==> src/rtl/instr_fetch_unit.sv <==
// Instruction fetch unit: fetches one word per retired instruction and computes the next PC.
// Optional macro IFU_ALIGN_CHECK_EN traps misaligned next-PC targets into a sticky error state.
module instr_fetch_unit #(
  parameter logic [31:0] RESET_PC = 32'h0000_3000
) (
  input  logic        clk,
  input  logic        rst_n,
  output logic        imem_req,
  output logic [31:0] imem_addr,
  input  logic        imem_ack,
  input  logic [31:0] imem_rdata,
  output logic [31:0] instr,
  output logic        instr_valid,
  output logic [31:0] pc,
  output logic [31:0] pc_plus4,
  input  logic        commit,
  input  logic        npc_sel,
  input  logic        j_sel,
  input  logic        jr_sel,
  input  logic        zero,
  input  logic [31:0] rs_data,
  output logic        fetch_err
);

  typedef enum logic [1:0] {
    IDLE  = 2'd0,
    REQ   = 2'd1,
    VALID = 2'd2,
    ERR   = 2'd3
  } state_t;

  state_t      state_q, state_d;
  logic [31:0] pc_q, pc_d;
  logic [31:0] pc_plus4_q, pc_plus4_d;
  logic [31:0] instr_q, instr_d;
  logic        imem_req_q, imem_req_d;
  logic        instr_valid_q, instr_valid_d;
  logic        fetch_err_q, fetch_err_d;

  logic [31:0] branch_off_s;
  logic [31:0] target_raw_s;
  logic [31:0] target_s;
  logic        misaligned_s;

  // Next-PC target selection for the instruction currently held in instr_q.
  always_comb begin
    branch_off_s = {{14{instr_q[15]}}, instr_q[15:0], 2'b00};
    if (jr_sel) begin
      target_raw_s = rs_data;
    end else if (j_sel) begin
      target_raw_s = {pc_plus4_q[31:28], instr_q[25:0], 2'b00};
    end else if (npc_sel && zero) begin
      target_raw_s = pc_plus4_q + branch_off_s;
    end else begin
      target_raw_s = pc_plus4_q;
    end
`ifdef IFU_ALIGN_CHECK_EN
    misaligned_s = (target_raw_s[1:0] != 2'b00);
    target_s     = target_raw_s;
`else
    misaligned_s = 1'b0;
    target_s     = target_raw_s & 32'hFFFF_FFFC;
`endif
  end

  // Fetch state machine: next state, next PC and registered-output values.
  always_comb begin
    state_d     = state_q;
    pc_d        = pc_q;
    pc_plus4_d  = pc_plus4_q;
    instr_d     = instr_q;
    fetch_err_d = fetch_err_q;
    case (state_q)
      IDLE: begin
        state_d = REQ;
      end
      REQ: begin
        if (imem_ack) begin
          instr_d = imem_rdata;
          state_d = VALID;
        end else begin
          state_d = REQ;
        end
      end
      VALID: begin
        if (commit) begin
          pc_d       = target_s;
          pc_plus4_d = target_s + 32'd4;
          if (misaligned_s) begin
            state_d     = ERR;
            fetch_err_d = 1'b1;
          end else begin
            state_d = REQ;
          end
        end else begin
          state_d = VALID;
        end
      end
      ERR: begin
        state_d = ERR;
      end
      default: begin
        state_d = IDLE;
      end
    endcase
    // Outputs are registered from the next state so they line up with state_q.
    imem_req_d    = (state_d == REQ);
    instr_valid_d = (state_d == VALID);
  end

  // State and output registers with synchronous active-low reset.
  always_ff @(posedge clk) begin
    if (!rst_n) begin
      state_q       <= IDLE;
      pc_q          <= RESET_PC;
      pc_plus4_q    <= RESET_PC + 32'd4;
      instr_q       <= 32'd0;
      imem_req_q    <= 1'b0;
      instr_valid_q <= 1'b0;
      fetch_err_q   <= 1'b0;
    end else begin
      state_q       <= state_d;
      pc_q          <= pc_d;
      pc_plus4_q    <= pc_plus4_d;
      instr_q       <= instr_d;
      imem_req_q    <= imem_req_d;
      instr_valid_q <= instr_valid_d;
      fetch_err_q   <= fetch_err_d;
    end
  end

  assign imem_req    = imem_req_q;
  assign imem_addr   = pc_q;
  assign instr       = instr_q;
  assign instr_valid = instr_valid_q;
  assign pc          = pc_q;
  assign pc_plus4    = pc_plus4_q;
  assign fetch_err   = fetch_err_q;

endmodule
==> config.mk <==
export PLATFORM = asap7
export DESIGN_NAME = instr_fetch_unit
export DESIGN_NICKNAME = d
export VERILOG_FILES = /design/src/rtl/instr_fetch_unit.sv
export SDC_FILE = /design/constraint.sdc
export NUM_CORES = 1
export LEC_CHECK = 0
export BUFFER_PORTS_ARGS = -buffer_cell BUFx2_ASAP7_75t_R
export CORE_UTILIZATION = 45
export CORNER = TC
export DETAILED_ROUTE_END_ITERATION = 8
export PLACE_DENSITY = 0.65
export REMOVE_ABC_BUFFERS = 1
export SLEW_MARGIN = 25
export SYNTH_ARGS = -nofsm -noshare
export SYNTH_HDL_FRONTEND = slang
export SYNTH_SLANG_ARGS = --single-unit
==> constraint.sdc <==
# times in ps, capacitances in fF
create_clock -name clk -period 1060 [get_ports clk]
set_input_delay 212 -clock clk [delete_from_list [all_inputs] [get_ports clk]]
set_output_delay 212 -clock clk [all_outputs]
set_load 3 [all_outputs]
==> asap7_excerpts/config.mk <==
# From asap7/config.mk (excerpt)
# A value set with ?= is a default, which the design's own settings replace.
export DONT_USE_CELLS          = *x1p*_ASAP7* *xp*_ASAP7*
export DONT_USE_CELLS          += SDF* ICG*
export IO_PLACER_H             ?= M4
export IO_PLACER_V             ?= M5
export MIN_ROUTING_LAYER       ?= M2
export MIN_CLK_ROUTING_LAYER   ?= M4
export MAX_ROUTING_LAYER       ?= M7
==> asap7_excerpts/tech.lef <==
# From asap7/lef/asap7_tech_1x_201209.lef (excerpt)
LAYER M1
  TYPE ROUTING ;
  DIRECTION VERTICAL ;
  PITCH 0.036 ;
  WIDTH 0.018 ;
END M1
LAYER M2
  TYPE ROUTING ;
  DIRECTION HORIZONTAL ;
  WIDTH 0.018 ;
  PITCH 0.045 0.036 ;
END M2
LAYER M3
  TYPE ROUTING ;
  DIRECTION VERTICAL ;
  PITCH 0.036 ;
  WIDTH 0.018 ;
END M3
LAYER M4
  TYPE ROUTING ;
  DIRECTION HORIZONTAL ;
  PITCH 0.048 ;
  WIDTH 0.024 ;
END M4
LAYER M5
  TYPE ROUTING ;
  DIRECTION VERTICAL ;
  PITCH 0.048 ;
  WIDTH 0.024 ;
END M5
LAYER M6
  TYPE ROUTING ;
  DIRECTION HORIZONTAL ;
  PITCH 0.064 ;
  WIDTH 0.032 ;
END M6
LAYER M7
  TYPE ROUTING ;
  DIRECTION VERTICAL ;
  PITCH 0.064 ;
  WIDTH 0.032 ;
  TYPE ROUTING ;
  DIRECTION VERTICAL ;
END M7
# From asap7/lef/asap7sc7p5t_28_R_1x_220121a.lef (excerpt)
SITE asap7sc7p5t
  CLASS CORE ;
  SIZE 0.054 BY 0.270 ;
END asap7sc7p5t
==> asap7_excerpts/setRC.tcl <==
# From asap7/setRC.tcl (excerpt)
# Resistance in kohm and capacitance in fF, per um of wire. Final timing uses extracted values instead.
set_layer_rc -layer M2 -resistance 4.62311E-02 -capacitance 1.84542E-01
set_layer_rc -layer M3 -resistance 3.63251E-02 -capacitance 1.53955E-01
set_layer_rc -layer M4 -resistance 2.03083E-02 -capacitance 1.89434E-01
set_layer_rc -layer M5 -resistance 1.93005E-02 -capacitance 1.71593E-01
set_layer_rc -layer M6 -resistance 1.18619E-02 -capacitance 1.76146E-01
set_layer_rc -layer M7 -resistance 1.25311E-02 -capacitance 1.47030E-01
set_wire_rc -signal -resistance 3.23151E-02 -capacitance 1.73323E-01
set_wire_rc -clock -resistance 5.13971E-02 -capacitance 1.44549E-01
==> asap7_excerpts/cells.lib <==
/* Parts of the Liberty data used for synthesis and timing (excerpt, values as in the source).
   Cells: for some kinds of gate, the type with the most instances after synthesis of run 1. It also
   covers part of the worst setup path after synthesis of run 1. Some of that path's arcs have their
   delay table, with only the index points near the path's slews and loads. Where several tables fit
   an arc's edges, the slowest sets its delay; tables that set no delay on this path are left out.
   The other tables are samples, cut to their first index points. Units and nominal conditions, the
   same in each file, are given once. Everything else is left out. */
/* asap7/lib/NLDM/asap7sc7p5t_AO_RVT_TT_nldm_211120.lib.gz */
library (asap7sc7p5t_AO_RVT_TT_nldm_211120) {
  delay_model : table_lookup;
  capacitive_load_unit (1,ff);
  leakage_power_unit : "1pW";
  time_unit : "1ps";
  voltage_unit : "1V";
  input_threshold_pct_fall : 50;
  input_threshold_pct_rise : 50;
  nom_temperature : 25;
  nom_voltage : 0.7;
  output_threshold_pct_fall : 50;
  output_threshold_pct_rise : 50;
  slew_lower_threshold_pct_fall : 10;
  slew_lower_threshold_pct_rise : 10;
  slew_upper_threshold_pct_fall : 90;
  slew_upper_threshold_pct_rise : 90;
  operating_conditions (PVT_0P7V_25C) {
    process : 1;
    temperature : 25;
    voltage : 0.7;
  }
  lu_table_template (delay_template_7x7_x1) {
    variable_1 : input_net_transition;
    variable_2 : total_output_net_capacitance;
  }
  cell (AOI21x1_ASAP7_75t_R) {
    area : 0.11664;
    pin (Y) {
      direction : output;
      function : "(!A1 * !B) + (!A2 * !B)";
      timing () {
        related_pin : "B";
        timing_sense : negative_unate;
        timing_type : combinational;
        when : "(A1 * !A2)";
        cell_rise (delay_template_7x7_x1) {
          index_1 ("10, 20");
          index_2 ("2.88, 5.76");
          values ( \
            "20.4118, 31.6265", \
            "23.5692, 34.8207" \
          );
        }
      }
    }
    pin (A1) {
      direction : input;
      capacitance : 1.11252;
      rise_capacitance : 1.09883;
      fall_capacitance : 1.11252;
    }
    pin (A2) {
      direction : input;
      capacitance : 0.963289;
      rise_capacitance : 0.963289;
      fall_capacitance : 0.962465;
    }
    pin (B) {
      direction : input;
      capacitance : 1.13437;
      rise_capacitance : 1.13437;
      fall_capacitance : 1.1324;
    }
  }
}
/* asap7/lib/NLDM/asap7sc7p5t_INVBUF_RVT_TT_nldm_220122.lib.gz */
library (asap7sc7p5t_INVBUF_RVT_TT_nldm_211120) {
  lu_table_template (delay_template_7x7_x1) {
    variable_1 : input_net_transition;
    variable_2 : total_output_net_capacitance;
  }
  cell (BUFx2_ASAP7_75t_R) {
    area : 0.0729;
    leakage_power () {
      value : 136.426;
    }
    pin (Y) {
      direction : output;
      function : "A";
    }
    pin (A) {
      direction : input;
      capacitance : 0.534279;
      rise_capacitance : 0.534279;
      fall_capacitance : 0.53423;
    }
  }
  cell (BUFx6f_ASAP7_75t_R) {
    area : 0.1458;
    pin (Y) {
      direction : output;
      function : "A";
      timing () {
        related_pin : "A";
        timing_sense : positive_unate;
        timing_type : combinational;
        cell_rise (delay_template_7x7_x1) {
          index_1 ("5, 10, 20");
          index_2 ("2.88, 5.76");
          values ( \
            "14.6889, 17.1104", \
            "16.4199, 18.8364", \
            "19.7255, 22.1322" \
          );
        }
      }
    }
    pin (A) {
      direction : input;
      capacitance : 1.20287;
      rise_capacitance : 1.20169;
      fall_capacitance : 1.20287;
    }
  }
  cell (INVx1_ASAP7_75t_R) {
    area : 0.04374;
    leakage_power () {
      value : 51.1588;
    }
    pin (Y) {
      direction : output;
      function : "!A";
    }
    pin (A) {
      direction : input;
      capacitance : 0.619928;
      rise_capacitance : 0.619928;
      fall_capacitance : 0.619647;
    }
  }
}
/* asap7/lib/NLDM/asap7sc7p5t_OA_RVT_TT_nldm_211120.lib.gz */
library (asap7sc7p5t_OA_RVT_TT_nldm_211120) {
  lu_table_template (delay_template_7x7_x1) {
    variable_1 : input_net_transition;
    variable_2 : total_output_net_capacitance;
  }
  cell (OA211x2_ASAP7_75t_R) {
    area : 0.11664;
    pin (Y) {
      direction : output;
      function : "(A1 * B * C) + (A2 * B * C)";
      timing () {
        related_pin : "A2";
        timing_sense : positive_unate;
        timing_type : combinational;
        cell_rise (delay_template_7x7_x1) {
          index_1 ("40, 80, 160");
          index_2 ("1.44, 2.88, 5.76");
          values ( \
            "35.6082, 39.7212, 46.6285", \
            "43.3734, 47.622, 54.6366", \
            "53.8112, 58.2052, 65.3006" \
          );
        }
      }
    }
    pin (A1) {
      direction : input;
      capacitance : 0.488092;
      rise_capacitance : 0.483123;
      fall_capacitance : 0.488092;
    }
    pin (A2) {
      direction : input;
      capacitance : 0.516908;
      rise_capacitance : 0.516651;
      fall_capacitance : 0.516908;
    }
    pin (B) {
      direction : input;
      capacitance : 0.393812;
      rise_capacitance : 0.393812;
      fall_capacitance : 0.387549;
    }
    pin (C) {
      direction : input;
      capacitance : 0.404454;
      rise_capacitance : 0.404454;
      fall_capacitance : 0.395856;
    }
  }
  cell (OA31x2_ASAP7_75t_R) {
    area : 0.2187;
    pin (Y) {
      direction : output;
      function : "(A1 * B1) + (A2 * B1) + (A3 * B1)";
      timing () {
        related_pin : "A2";
        timing_sense : positive_unate;
        timing_type : combinational;
        cell_rise (delay_template_7x7_x1) {
          index_1 ("10, 20");
          index_2 ("1.44, 2.88, 5.76");
          values ( \
            "27.3955, 31.3509, 38.0123", \
            "30.4807, 34.4155, 41.0801" \
          );
        }
      }
    }
    pin (A1) {
      direction : input;
      capacitance : 0.881756;
      rise_capacitance : 0.865563;
      fall_capacitance : 0.881756;
    }
    pin (A2) {
      direction : input;
      capacitance : 0.886317;
      rise_capacitance : 0.871746;
      fall_capacitance : 0.886317;
    }
    pin (A3) {
      direction : input;
      capacitance : 1.06364;
      rise_capacitance : 1.06364;
      fall_capacitance : 1.06217;
    }
    pin (B1) {
      direction : input;
      capacitance : 0.5018;
      rise_capacitance : 0.5018;
      fall_capacitance : 0.494049;
    }
  }
}
/* asap7/lib/NLDM/asap7sc7p5t_SIMPLE_RVT_TT_nldm_211120.lib.gz */
library (asap7sc7p5t_SIMPLE_RVT_TT_nldm_211120) {
  lu_table_template (delay_template_7x7_x1) {
    variable_1 : input_net_transition;
    variable_2 : total_output_net_capacitance;
  }
  power_lut_template (power_template_7x7_x1) {
    variable_1 : input_transition_time;
    variable_2 : total_output_net_capacitance;
  }
  cell (AND5x1_ASAP7_75t_R) {
    area : 0.11664;
    pin (Y) {
      direction : output;
      function : "(A * B * C * D * E)";
      timing () {
        related_pin : "A";
        timing_sense : positive_unate;
        timing_type : combinational;
        cell_rise (delay_template_7x7_x1) {
          index_1 ("10, 20, 40");
          index_2 ("5.76, 11.52");
          values ( \
            "56.1739, 79.6921", \
            "58.4816, 82.0331", \
            "63.8205, 87.3879" \
          );
        }
      }
    }
    pin (A) {
      direction : input;
      capacitance : 0.515454;
      rise_capacitance : 0.513543;
      fall_capacitance : 0.515454;
    }
    pin (B) {
      direction : input;
      capacitance : 0.467662;
      rise_capacitance : 0.467662;
      fall_capacitance : 0.45698;
    }
    pin (C) {
      direction : input;
      capacitance : 0.466734;
      rise_capacitance : 0.466734;
      fall_capacitance : 0.454886;
    }
    pin (D) {
      direction : input;
      capacitance : 0.468173;
      rise_capacitance : 0.468173;
      fall_capacitance : 0.455267;
    }
    pin (E) {
      direction : input;
      capacitance : 0.505024;
      rise_capacitance : 0.505024;
      fall_capacitance : 0.491115;
    }
  }
  cell (AND5x2_ASAP7_75t_R) {
    area : 0.2916;
    pin (Y) {
      direction : output;
      function : "(A * B * C * D * E)";
      timing () {
        related_pin : "E";
        timing_sense : positive_unate;
        timing_type : combinational;
        cell_rise (delay_template_7x7_x1) {
          index_1 ("20, 40");
          index_2 ("5.76, 11.52, 23.04");
          values ( \
            "52.7088, 65.8344, 89.598", \
            "55.7327, 68.8504, 92.6101" \
          );
        }
      }
    }
    pin (A) {
      direction : input;
      capacitance : 0.997415;
      rise_capacitance : 0.99156;
      fall_capacitance : 0.997415;
    }
    pin (B) {
      direction : input;
      capacitance : 0.948971;
      rise_capacitance : 0.948971;
      fall_capacitance : 0.914831;
    }
    pin (C) {
      direction : input;
      capacitance : 0.977818;
      rise_capacitance : 0.977818;
      fall_capacitance : 0.94302;
    }
    pin (D) {
      direction : input;
      capacitance : 0.947618;
      rise_capacitance : 0.947618;
      fall_capacitance : 0.90668;
    }
    pin (E) {
      direction : input;
      capacitance : 0.934934;
      rise_capacitance : 0.934934;
      fall_capacitance : 0.895598;
    }
  }
  cell (NAND2x1_ASAP7_75t_R) {
    area : 0.08748;
    leakage_power () {
      value : 91.2355;
    }
    pin (Y) {
      direction : output;
      function : "(!A) + (!B)";
      internal_power () {
        related_pin : "B";
        rise_power (power_template_7x7_x1) {
          index_1 ("5, 10");
          index_2 ("0.72, 1.44");
          values ( \
            "0.193895, 0.201608", \
            "0.186267, 0.19231" \
          );
        }
      }
    }
    pin (A) {
      direction : input;
      capacitance : 0.990183;
      rise_capacitance : 0.990183;
      fall_capacitance : 0.953971;
    }
    pin (B) {
      direction : input;
      capacitance : 0.990331;
      rise_capacitance : 0.988843;
      fall_capacitance : 0.990331;
    }
  }
  cell (OR3x1_ASAP7_75t_R) {
    area : 0.08748;
    pin (Y) {
      direction : output;
      function : "(A) + (B) + (C)";
      timing () {
        related_pin : "A";
        timing_sense : positive_unate;
        timing_type : combinational;
        cell_rise (delay_template_7x7_x1) {
          index_1 ("5, 10, 20");
          index_2 ("0.72, 1.44");
          values ( \
            "13.3047, 16.365", \
            "14.9804, 18.0349", \
            "17.8554, 20.9173" \
          );
        }
      }
    }
    pin (A) {
      direction : input;
      capacitance : 0.591509;
      rise_capacitance : 0.591509;
      fall_capacitance : 0.589412;
    }
    pin (B) {
      direction : input;
      capacitance : 0.553062;
      rise_capacitance : 0.541743;
      fall_capacitance : 0.553062;
    }
    pin (C) {
      direction : input;
      capacitance : 0.553348;
      rise_capacitance : 0.540973;
      fall_capacitance : 0.553348;
    }
  }
}
# Use of the excerpt's cells after synthesis of run 1
[synth_cells_by_type]
columns = ["lib_cell", "n", "area_um2"]
rows = [
  ["INVx1", 128, 5.599],
  ["NAND2x1", 120, 10.498],
  ["BUFx2", 100, 7.290],
  ["OA211x2", 86, 10.031],
  ["OR3x1", 31, 2.712],
  ["AOI21x1", 11, 1.283],
  ["AND5x1", 9, 1.050],
  ["OA31x2", 3, 0.656],
  ["BUFx6f", 2, 0.292],
  ["AND5x2", 1, 0.292],
  ["other types (37)", 527, 79.548],
  ["total", 1018, 119.250],
]

# Worst setup path after synthesis of run 1, arc by arc
# No wires, ideal clock.
[synth_path_start]
path_type = "input to register"
port_arrival_ps = 212.0
[synth_path_arcs]
columns = ["lib_cell", "arc", "edges", "input_transition_ps", "load_cap_fF", "cell_delay_ps", "t_out_ps"]
rows = [
  ["BUFx6f", "A->Y", "fall->fall", 0.0, 6.68, 16.9, 228.9],
  ["AOI21x1", "B->Y", "fall->rise", 12.3, 4.17, 26.2, 255.0],
  ["OA211x2", "A2->Y", "rise->rise", 42.7, 0.87, 34.5, 289.6],
  ["OA31x2", "A2->Y", "rise->rise", 12.7, 2.59, 31.4, 320.9],
  ["AND4x2", "D->Y", "rise->rise", 18.6, 3.42, 44.3, 365.3],
  ["AND5x2", "E->Y", "rise->rise", 25.9, 3.55, 48.6, 413.8],
  ["AND4x2", "D->Y", "rise->rise", 25.9, 3.08, 44.5, 458.3],
  ["AND3x4", "B->Y", "rise->rise", 24.5, 4.67, 34.7, 493.0],
  ["AND3x1", "B->Y", "rise->rise", 19.0, 1.20, 28.6, 521.6],
  ["BUFx6f", "A->Y", "rise->rise", 17.1, 5.52, 21.0, 542.6],
  ["AND2x4", "A->Y", "rise->rise", 12.5, 5.55, 24.2, 566.7],
  ["AND5x1", "A->Y", "rise->rise", 17.6, 0.59, 36.8, 603.5],
  ["OR3x1", "A->Y", "rise->rise", 15.8, 0.56, 16.0, 619.5],
]
[synth_capture]
arrival_time_ps = 619.5
required_ps = 1042.4
slack_ps = 422.9

==> results of run 1 <==
-- worst max path at each step --
stage / endpoint / slack, ps / cells after the start
3_5_place_dp: pc_plus4[31]$_SDFFE_PN0P_ / 262 / 12
2_1_floorplan: pc_plus4[31]$_SDFFE_PN0P_ / 371 / 11
5_1_grt: pc_plus4[31]$_SDFFE_PN0P_ / 323 / 12
6_report: pc_plus4[31]$_SDFFE_PN0P_ / 337 / 12
3_3_place_gp: pc_plus4[31]$_SDFFE_PN0P_ / 262 / 12
4_1_cts: pc_plus4[31]$_SDFFE_PN0P_ / 343 / 12
-- critical path: cells and delay by family --
kind,cells,cell delay [ps]
and+or+nand+nor,9,399
buffers and inverters,2,122
AOI/OAI and AO/OA,1,36
-- logic make-up after synthesis --
kind of cell | count (synthesis) | synth area share (%)
other | 1 | 0.0367
AOI/OAI and AO/OA | 268 | 28.7
and+or+nand+nor | 341 | 26.7
adders and majority gates | 9 | 1.05
DFF | 96 | 23.5
xor gates and xnor gates | 59 | 7.93
buffers and inverters | 244 | 12.1
-- cell type report --
| cell class | count | area [sq um] | share of cell area (%) |
|---|---|---|---|
| repair buffers | 203 | 15.1 | 11.5 |
| inverters | 129 | 5.66 | 4.31 |
| tie cells | 7 | 0.306 | 0.233 |
| well taps | 118 | 3.44 | 2.62 |
| clock inverters | 7 | 1.08 | 0.822 |
| multi-input cells | 677 | 76.8 | 58.5 |
| clock buffers | 9 | 0.919 | 0.700 |
| flip-flops and latches | 96 | 28.0 | 21.3 |
-- state kept, by name, indices dropped and copies added (netlist names) --
register / count
pc_plus4: 30
instr_valid: 1
instr: 32
imem_req: 1
state_q: 2
imem_addr: 30
-- Yosys cell counts, types with 25 or more instances --
| cell type | number |
|---|---|
| INVx1 | 128 |
| NAND2x1 | 120 |
| BUFx2 | 100 |
| DFFHQNx1 | 96 |
| OA211x2 | 86 |
| AND2x2 | 49 |
| AO21x1 | 36 |
| AND4x1 | 33 |
| XOR2x2 | 32 |
| OR3x1 | 31 |
| OA21x2 | 30 |
| NOR2x1 | 27 |
| XNOR2x2 | 27 |
| AND3x1 | 25 |
-- power breakdown --
| group | total (mW) | switching, mW | internal [mW] |
|---|---|---|---|
| clock network | 0.0668 | 0.0461 | 0.0208 |
| logic | 0.0904 | 0.0484 | 0.0419 |
| registers | 0.122 | 0.00762 | 0.115 |
-- routing by layer --
layer	GRT usage [%]	share of wire, %
M2	25.3	40
M3	19.8	46
M4	2.82	9.9
M5	3.05	3.8
M6	0	0
M7	0	0
==> results_dict.tcl, run 1 <==
set metrics [dict create \
    cp-startpoint "j_sel" \
    clk_latency_ps 72 \
    whs_path_depth 1 \
    cts_tree "built" \
    design_area_sq_um 131 \
    synth-seq-cells 96 \
    num_rows 59 \
    arrival_ps 782 \
    n_fill_cell 1482 \
    placed_cell_area_sq_um 129 \
    hpwl_microns 2200 \
    cts_buffer_depth 2 \
    wl_per_cell_microns 2.38 \
    setup_tns_ps 0 \
    ys_warn_count 1 \
    placed_cells 1228 \
    grt_use_total_pct 10.4 \
    post-synth-top-area-fraction_pct 23.5 \
    htree_levels 3 \
    drc 0 \
    portBuffers 193 \
    layout_setup_ws_ps 337 \
    max-vdd-ir-drop_mv 0.739 \
    core-area_sq_um 258 \
    postCtsSetupBuffers 0 \
    wl_m2_microns 1200 \
    yosysTopAreaCell "DFFHQNx1" \
    pwr_density_cell_nw_per_um2 2130 \
    report.final.slew_viol_count 0 \
    netlist_instances 1018 \
    slowest_delay_ps 66 \
    final_core_util_pct 50.9 \
    initial_utilization_pct 46.2 \
    postRouteAntennaNets 0 \
    max_slew_margin_pct 30.8 \
    setup_violations 0 \
    cts_sinks 96 \
    min_period_ps 723 \
    synth.distinct_cells 47 \
    numCtsBuffers 9 \
    instances_no_fill 1246 \
    skew_ps 7.53 \
    fin_crit_sh_pct 68.2 \
    firstDrtPassIters 4 \
    hold_viol_final 0 \
    grt_pass1_vias 8761 \
    cts_root_buffer "BUFx4" \
    num_vias 9705 \
    post-place-ws_ps 262 \
    wl_m4_microns 293 \
    overflow 0 \
    cp_common_cell "AND4x2" \
    synth_area_per_cell_sq_um 0.117 \
    worst_hold_path_type "flop to flop" \
    cts_hold_buf 0 \
    post_cts_resized 0 \
    synth_area_leaders "DFFHQNx1 23%, NAND2x1 8.8%, OA211x2 8.4%" \
    routabilityCongestion 0.607 \
    fmax_mhz 1380 \
    first_iter_violations 185 \
    avgViaCountPerCell 7.79 \
    dieHeight_microns 18.3 \
    wl_m3_microns 1360 \
    ff2ff_path_depth 13 \
    worst_pin_slew_ps 221 \
    power.leakage_nw 120 \
    cap_violations 0 \
    grt_pass1_wl_microns 4570 \
    fp.dieW_microns 18.3 \
    drt_wl_total_microns 2970 \
    dieArea_sq_um 334 \
    r2r_slack_ps 470 \
    grt_setup_unrepaired "no" \
    num_antenna_cells 0 \
    hold_end "imem_addr[28]$_SDFFE_PN0P_" \
    startpoint_type "input pin" \
    rr_startpoint "instr[0]$_SDFFE_PN0P_" \
    worst_r2r_endpoint "pc_plus4[31]$_SDFFE_PN0P_" \
    fin_nets 1196 \
    hold_path_startpoint "imem_addr[28]$_SDFFE_PN0P_" \
    synthArstFlopShare_pct 0 \
    mostFrequentLayoutCells "193 x BUFx2, 128 x INVx1, 120 x NAND2x1, 96 x DFFHQNx1, 86 x OA211x2" \
    worstPathMaxFanout 36 \
    hold_ws_ps 57.4 \
    final_common_cell "BUFx2" \
    clkTransAtPathRegs_ps 35 \
    drive_above_1_share_pct 44.4 \
    slowest_stage "BUFx2" \
    syn_to_final_growth_pct 10.1 \
    worstPathRequired_ps 1119 \
    netlist_area_sq_um 119 \
    cp-end-kind "flop" \
    ys_seq_area_share_pct 23.5 \
    path_cells "BUFx2 > INVx1 > AND2x2 > AO21x1 > AND4x2 > AND5x2 > AND4x2 > AND3x4 > AND3x1 > AND2x4 > AND5x1 > OR3x1" \
    path_class "input pin to flop" \
    ios 203 \
    finalPower_uw 279 \
    grt_max_degree 96 \
    synthFlopType "DFFHQNx1" \
    status "finished, final reports clean" \
]
No activity file was read; power rests on OpenSTA's default activity.
==> run 2, diff against run 1 <==
==> constraint.sdc (replaced) <==
# times in ps, capacitances in fF
create_clock -name clk -period 720 [get_ports clk]
set_input_delay 144 -clock clk [delete_from_list [all_inputs] [get_ports clk]]
set_output_delay 144 -clock clk [all_outputs]
set_load 3 [all_outputs]
==> results_dict.tcl, run 2 (synthesized netlist as in run 1, its figures left out) <==
set metrics [dict create \
    final_core_util_pct 51.3 \
    arrival_ps 650 \
    num_antenna_cells 0 \
    cp-end-kind "flop" \
    clk_latency_ps 71 \
    first_iter_violations 227 \
    report.final.slew_viol_count 0 \
    fmax_mhz 1690 \
    cts_buffer_depth 2 \
    hpwl_microns 2300 \
    htree_levels 3 \
    slowest_delay_ps 81 \
    ff2ff_path_depth 13 \
    numCtsBuffers 9 \
    post-place-ws_ps 61.2 \
    worstPathMaxFanout 8 \
    skew_ps 6.85 \
    max-vdd-ir-drop_mv 1.33 \
    wl_per_cell_microns 2.40 \
    initial_utilization_pct 46.2 \
    syn_to_final_growth_pct 10.9 \
    core-area_sq_um 258 \
    path_class "flop to flop" \
    layout_setup_ws_ps 127 \
    num_vias 9829 \
    slowest_stage "DFFHQNx1" \
    drc 0 \
    cap_violations 0 \
    pwr_density_cell_nw_per_um2 3120 \
    path_cells "NOR2x1 > FAx1 > XNOR2x2 > XNOR2x2 > AO21x1 > AND4x2 > AND5x2 > AND4x2 > AND3x4 > AND3x1 > AND2x4 > AND5x1 > OR3x1" \
    largest_register_ffs 32 \
    ios 203 \
    firstDrtPassIters 4 \
    avgViaCountPerCell 7.85 \
    max_slew_margin_pct 31.2 \
    grt_pass1_vias 8775 \
    postRouteAntennaNets 0 \
    portBuffers 193 \
    fin_nets 1202 \
    num_rows 59 \
    grt_use_total_pct 10.5 \
    cts_hold_buf 0 \
    drt_wl_total_microns 3010 \
    hold_ws_ps 58.5 \
    placed_cell_area_sq_um 130 \
    cts_root_buffer "BUFx4" \
    grt_max_degree 65 \
    grt_pass1_wl_microns 4560 \
    design_area_sq_um 132 \
    postCtsSetupBuffers 0 \
    hold_viol_final 0 \
    dieHeight_microns 18.3 \
    finalPower_uw 413 \
    fp.dieW_microns 18.3 \
    worst_pin_slew_ps 220 \
    setup_violations 0 \
    overflow 0 \
    whs_path_depth 1 \
    cts_tree "built" \
    cts_sinks 96 \
    power.leakage_nw 121 \
    setup_tns_ps 0 \
    worst_hold_path_type "flop to flop" \
    grt_setup_unrepaired "no" \
    post_cts_resized 0 \
    fin_crit_sh_pct 82.3 \
    min_period_ps 593 \
    clkTransAtPathRegs_ps 34 \
    dieArea_sq_um 334 \
    worstPathRequired_ps 778 \
    mostFrequentLayoutCells "193 x BUFx2, 128 x INVx1, 120 x NAND2x1, 96 x DFFHQNx1, 86 x OA211x2" \
    drive_above_1_share_pct 44.7 \
    n_fill_cell 1481 \
    status "finished, final reports clean" \
    instances_no_fill 1252 \
    startpoint_type "flop" \
    placed_cells 1234 \
    routabilityCongestion 0.612 \
    final_common_cell "BUFx2" \
]
run 2: worst paths after layout:
| check | from | to | slack [ps] |
|---|---|---|---|
| max | instr[0]$_SDFFE_PN0P_ | pc_plus4[31]$_SDFFE_PN0P_ | 127 |
| min | imem_addr[28]$_SDFFE_PN0P_ | imem_addr[28]$_SDFFE_PN0P_ | 58 |
| max reg2reg | instr[0]$_SDFFE_PN0P_ | pc_plus4[31]$_SDFFE_PN0P_ | 127 |
| min reg2reg | imem_addr[28]$_SDFFE_PN0P_ | imem_addr[28]$_SDFFE_PN0P_ | 58 |
run 2: critical path: cells and delay by family (launching register included):
kind	cells	cell delay (ps)
adders and majority gates	1	37
and+or+nand+nor	9	357
DFF	1	81
AOI/OAI and AO/OA	1	25
xor gates and xnor gates	2	72
run 2: layout make-up:
class	instances	area, sq um	share of cell area, %
well taps	118	3.44	2.60
clock buffers	11	1.24	0.937
clock inverters	5	1.15	0.871
inverters	129	5.66	4.28
repair buffers	209	15.7	11.9
tie cells	7	0.306	0.231
multi-input cells	677	76.8	58.1
flip-flops and latches	96	28.0	21.2
run 2: per-layer routing:
metal | track usage [%] | wire, microns | part of all wire (%) | vias to the layer above
M7 | 0 | 0 | 0 | -
M6 | 0 | 0 | 0 | 0
M5 | 2.96 | 107 | 3.6 | 2
M4 | 2.77 | 275 | 9.2 | 124
M3 | 20.6 | 1420 | 47 | 666
M2 | 24.8 | 1210 | 40 | 5311
M1 | - | - | - | 3726
run 2: power by group:
group | switching (mW) | leakage [nW] | internal [mW] | total, mW
clock network | 0.0626 | 2.17 | 0.0358 | 0.0984
registers | 0.0120 | 21.3 | 0.169 | 0.181
logic | 0.0709 | 97.2 | 0.0624 | 0.133
total | 0.146 | 121 | 0.267 | 0.413
==> run 3, diff against run 2 <==
--- a/config.mk
+++ b/config.mk
@@ -5,11 +5,12 @@
 export SDC_FILE = /design/constraint.sdc
 export NUM_CORES = 1
 export LEC_CHECK = 0
+export ABC_AREA = 1
 export BUFFER_PORTS_ARGS = -buffer_cell BUFx2_ASAP7_75t_R
 export CORE_UTILIZATION = 45
 export CORNER = TC
 export DETAILED_ROUTE_END_ITERATION = 8
-export PLACE_DENSITY = 0.65
+export PLACE_DENSITY = 0.67
 export REMOVE_ABC_BUFFERS = 1
 export SLEW_MARGIN = 25
 export SYNTH_ARGS = -nofsm -noshare
==> constraint.sdc (replaced) <==
# times in ps, capacitances in fF
create_clock -name clk -period 510 [get_ports clk]
set_input_delay 102 -clock clk [delete_from_list [all_inputs] [get_ports clk]]
set_output_delay 102 -clock clk [all_outputs]
set_load 3 [all_outputs]
==> results_dict.tcl, run 3 <==
set metrics [dict create \
    clk_latency_ps 69 \
    post-place-ws_ps -0.943 \
    drc 0 \
    fp.dieW_microns 19.1 \
    dieArea_sq_um 363 \
    largest_register_ffs 32 \
    cts_tree "built" \
    num_rows 62 \
    numCtsBuffers 9 \
    dieHeight_microns 19.1 \
    setup_tns_ps 0 \
    clkTransAtPathRegs_ps 33 \
    instances_no_fill 1443 \
    power.leakage_nw 139 \
    grt_busiest_layer "M2" \
    seqPwrFrac_pct 40.0 \
    avgViaCountPerCell 6.93 \
    ys_seq_area_share_pct 21.4 \
    hpwl_microns 2520 \
    synth_most_common_cell "INVx1" \
    cts_buffer_depth 2 \
    final_common_cell "BUFx2" \
    wl_per_cell_microns 2.17 \
    worst_hold_path_type "input pin to flop" \
    placed_cells 1421 \
    path_class "flop to flop" \
    final_core_util_pct 51.6 \
    initial_utilization_pct 46.0 \
    post-synth-top-area-fraction_pct 21.4 \
    postRouteAntennaNets 0 \
    num_vias 10000 \
    core-area_sq_um 285 \
    synthArstFlopShare_pct 0 \
    arrival_ps 548 \
    first_iter_violations 77 \
    p_clk_share_pct 26.1 \
    fin_nets 1387 \
    use_m3_pct 20.9 \
    ios 203 \
    pwr-share-comb_pct 33.9 \
    synthFlopType "DFFHQNx1" \
    status "finished, final reports clean" \
    swShare_pct 34.3 \
    layout_setup_ws_ps 19.0 \
    startpoint_type "flop" \
    cp-end-kind "flop" \
    drive_above_1_share_pct 42.5 \
    regArea_sq_um 28.0 \
    drt_wl_total_microns 3130 \
    htree_levels 3 \
    setup_violations 0 \
    worstPathMaxFanout 5 \
    overflow 0 \
    hold_ws_ps 50.3 \
    m2_usage_pct 25.0 \
    use_m4_pct 2.55 \
    design_area_sq_um 147 \
    cap_violations 0 \
    p_switching_uw 214 \
    yosysTopAreaCell "DFFHQNx1" \
    synth_commonest_cells "185 x INVx1, 152 x OA21x2, 114 x NOR2x1" \
    grt_setup_unrepaired "no" \
    worstPathRequired_ps 567 \
    multi_input_area_sq_um 86.1 \
    hold_viol_final 0 \
    cts_root_buffer "BUFx4" \
    netlist_area_sq_um 131 \
    synth_area_per_cell_sq_um 0.113 \
    synth_area_leaders "DFFHQNx1 21%, OA21x2 12%, AOI21x1 8.8%" \
    post_cts_resized 0 \
    grt_max_degree 74 \
    n_fill_cell 1645 \
    grt_use_total_pct 10.5 \
    ys_warn_count 1 \
    grt_pass1_vias 9400 \
    routabilityCongestion 0.583 \
    syn_to_final_growth_pct 12.1 \
    worst_pin_slew_ps 203 \
    synth-seq-cells 96 \
    max-vdd-ir-drop_mv 1.48 \
    cts_sinks 96 \
    netlist_instances 1161 \
    pwr_density_cell_nw_per_um2 4250 \
    grt_pass1_wl_microns 4830 \
    report.final.slew_viol_count 0 \
    p_int_uw 410 \
    min_period_ps 491 \
    fin_crit_sh_pct 96.3 \
    mostFrequentLayoutCells "195 x BUFx2, 183 x INVx1, 152 x OA21x2, 114 x NOR2x1, 99 x AOI21x1" \
    skew_ps 6.60 \
    synth.distinct_cells 44 \
    portBuffers 193 \
    max_slew_margin_pct 36.7 \
    placed_cell_area_sq_um 144 \
    fmax_mhz 2040 \
    finalPower_uw 624 \
    num_antenna_cells 0 \
    firstDrtPassIters 4 \
]
==> run 3: metal layers <==
metal | routed length (microns) | vias up
M6 | 0 | 0
M3 | 1480 | 538
M5 | 107 | 0
M4 | 263 | 124
M1 | - | 3956
M2 | 1280 | 5386
M7 | 0 | -
==> run 3: worst paths after layout <==
path / from / to / slack, ps / cells past startpoint
max reg2reg: instr[0]$_SDFFE_PN0P_ / pc_plus4[31]$_SDFFE_PN0P_ / 19 / 19
max: instr[0]$_SDFFE_PN0P_ / pc_plus4[31]$_SDFFE_PN0P_ / 19 / 19
min: imem_rdata[25] / instr[25]$_SDFFE_PN0P_ / 50 / 2
min reg2reg: imem_addr[2]$_SDFFE_PN0P_ / imem_addr[2]$_SDFFE_PN0P_ / 53 / 1
==> run 3: area by class of cell <==
class                           count  area share (%)
Inverter                          198            6.09
Timing Repair Buffer              230            12.0
Tie cell                            7           0.209
Clock inverter                      2           0.119
Clock buffer                       14            1.40
Tap cell                          124            2.46
Sequential cell                    96            19.1
Multi-Input combinational cell    772            58.6
==> run 3: critical path: stages, from the launching register on <==
cell and delay [ps]:
DFFHQNx1 67, NOR2x2 20, FAx1 33, INVx1 23
NAND3x1 30, NOR2x1 28, NOR2x1 23, AOI21x1 14
NAND2x1 15, AOI21x1 19, INVx1 15, NOR2x1 20
NAND2x2 25, NOR3x2 23, NAND2x2 21, NOR2x2 26
BUFx6f 28, NAND3x2 15, AOI21x1 14, AOI21x1 14
==> run 3: what timing repair did <==
item / CTS / global route
setup endpoints to repair: 0 / 3
setup buffers: 0 / 4
hold buffers: 0 / 0
hold endpoints to repair: 0 / 0
==> run 3: power by group through the flow <==
stage | combinational [mW] | clock [mW] | sequential, mW
2_1_floorplan | 0.159 | 0 | 0.261
3_3_place_gp | 0.210 | 0 | 0.260
3_5_place_dp | 0.211 | 0 | 0.260
4_1_cts | 0.212 | 0.165 | 0.250
5_1_grt | 0.222 | 0.170 | 0.251
6_report | 0.211 | 0.163 | 0.250
==> run 3: cell families after synthesis <==
kind of cell    Yosys count  share of synthesized area [%]
fa+ha+maj                 1                          0.156
other cells               1                         0.0334
buf+inv                 292                           12.9
flops                    96                           21.4
simple gates            305                           23.8
compound gates          395                           33.0
xor+xnor                 71                           8.75
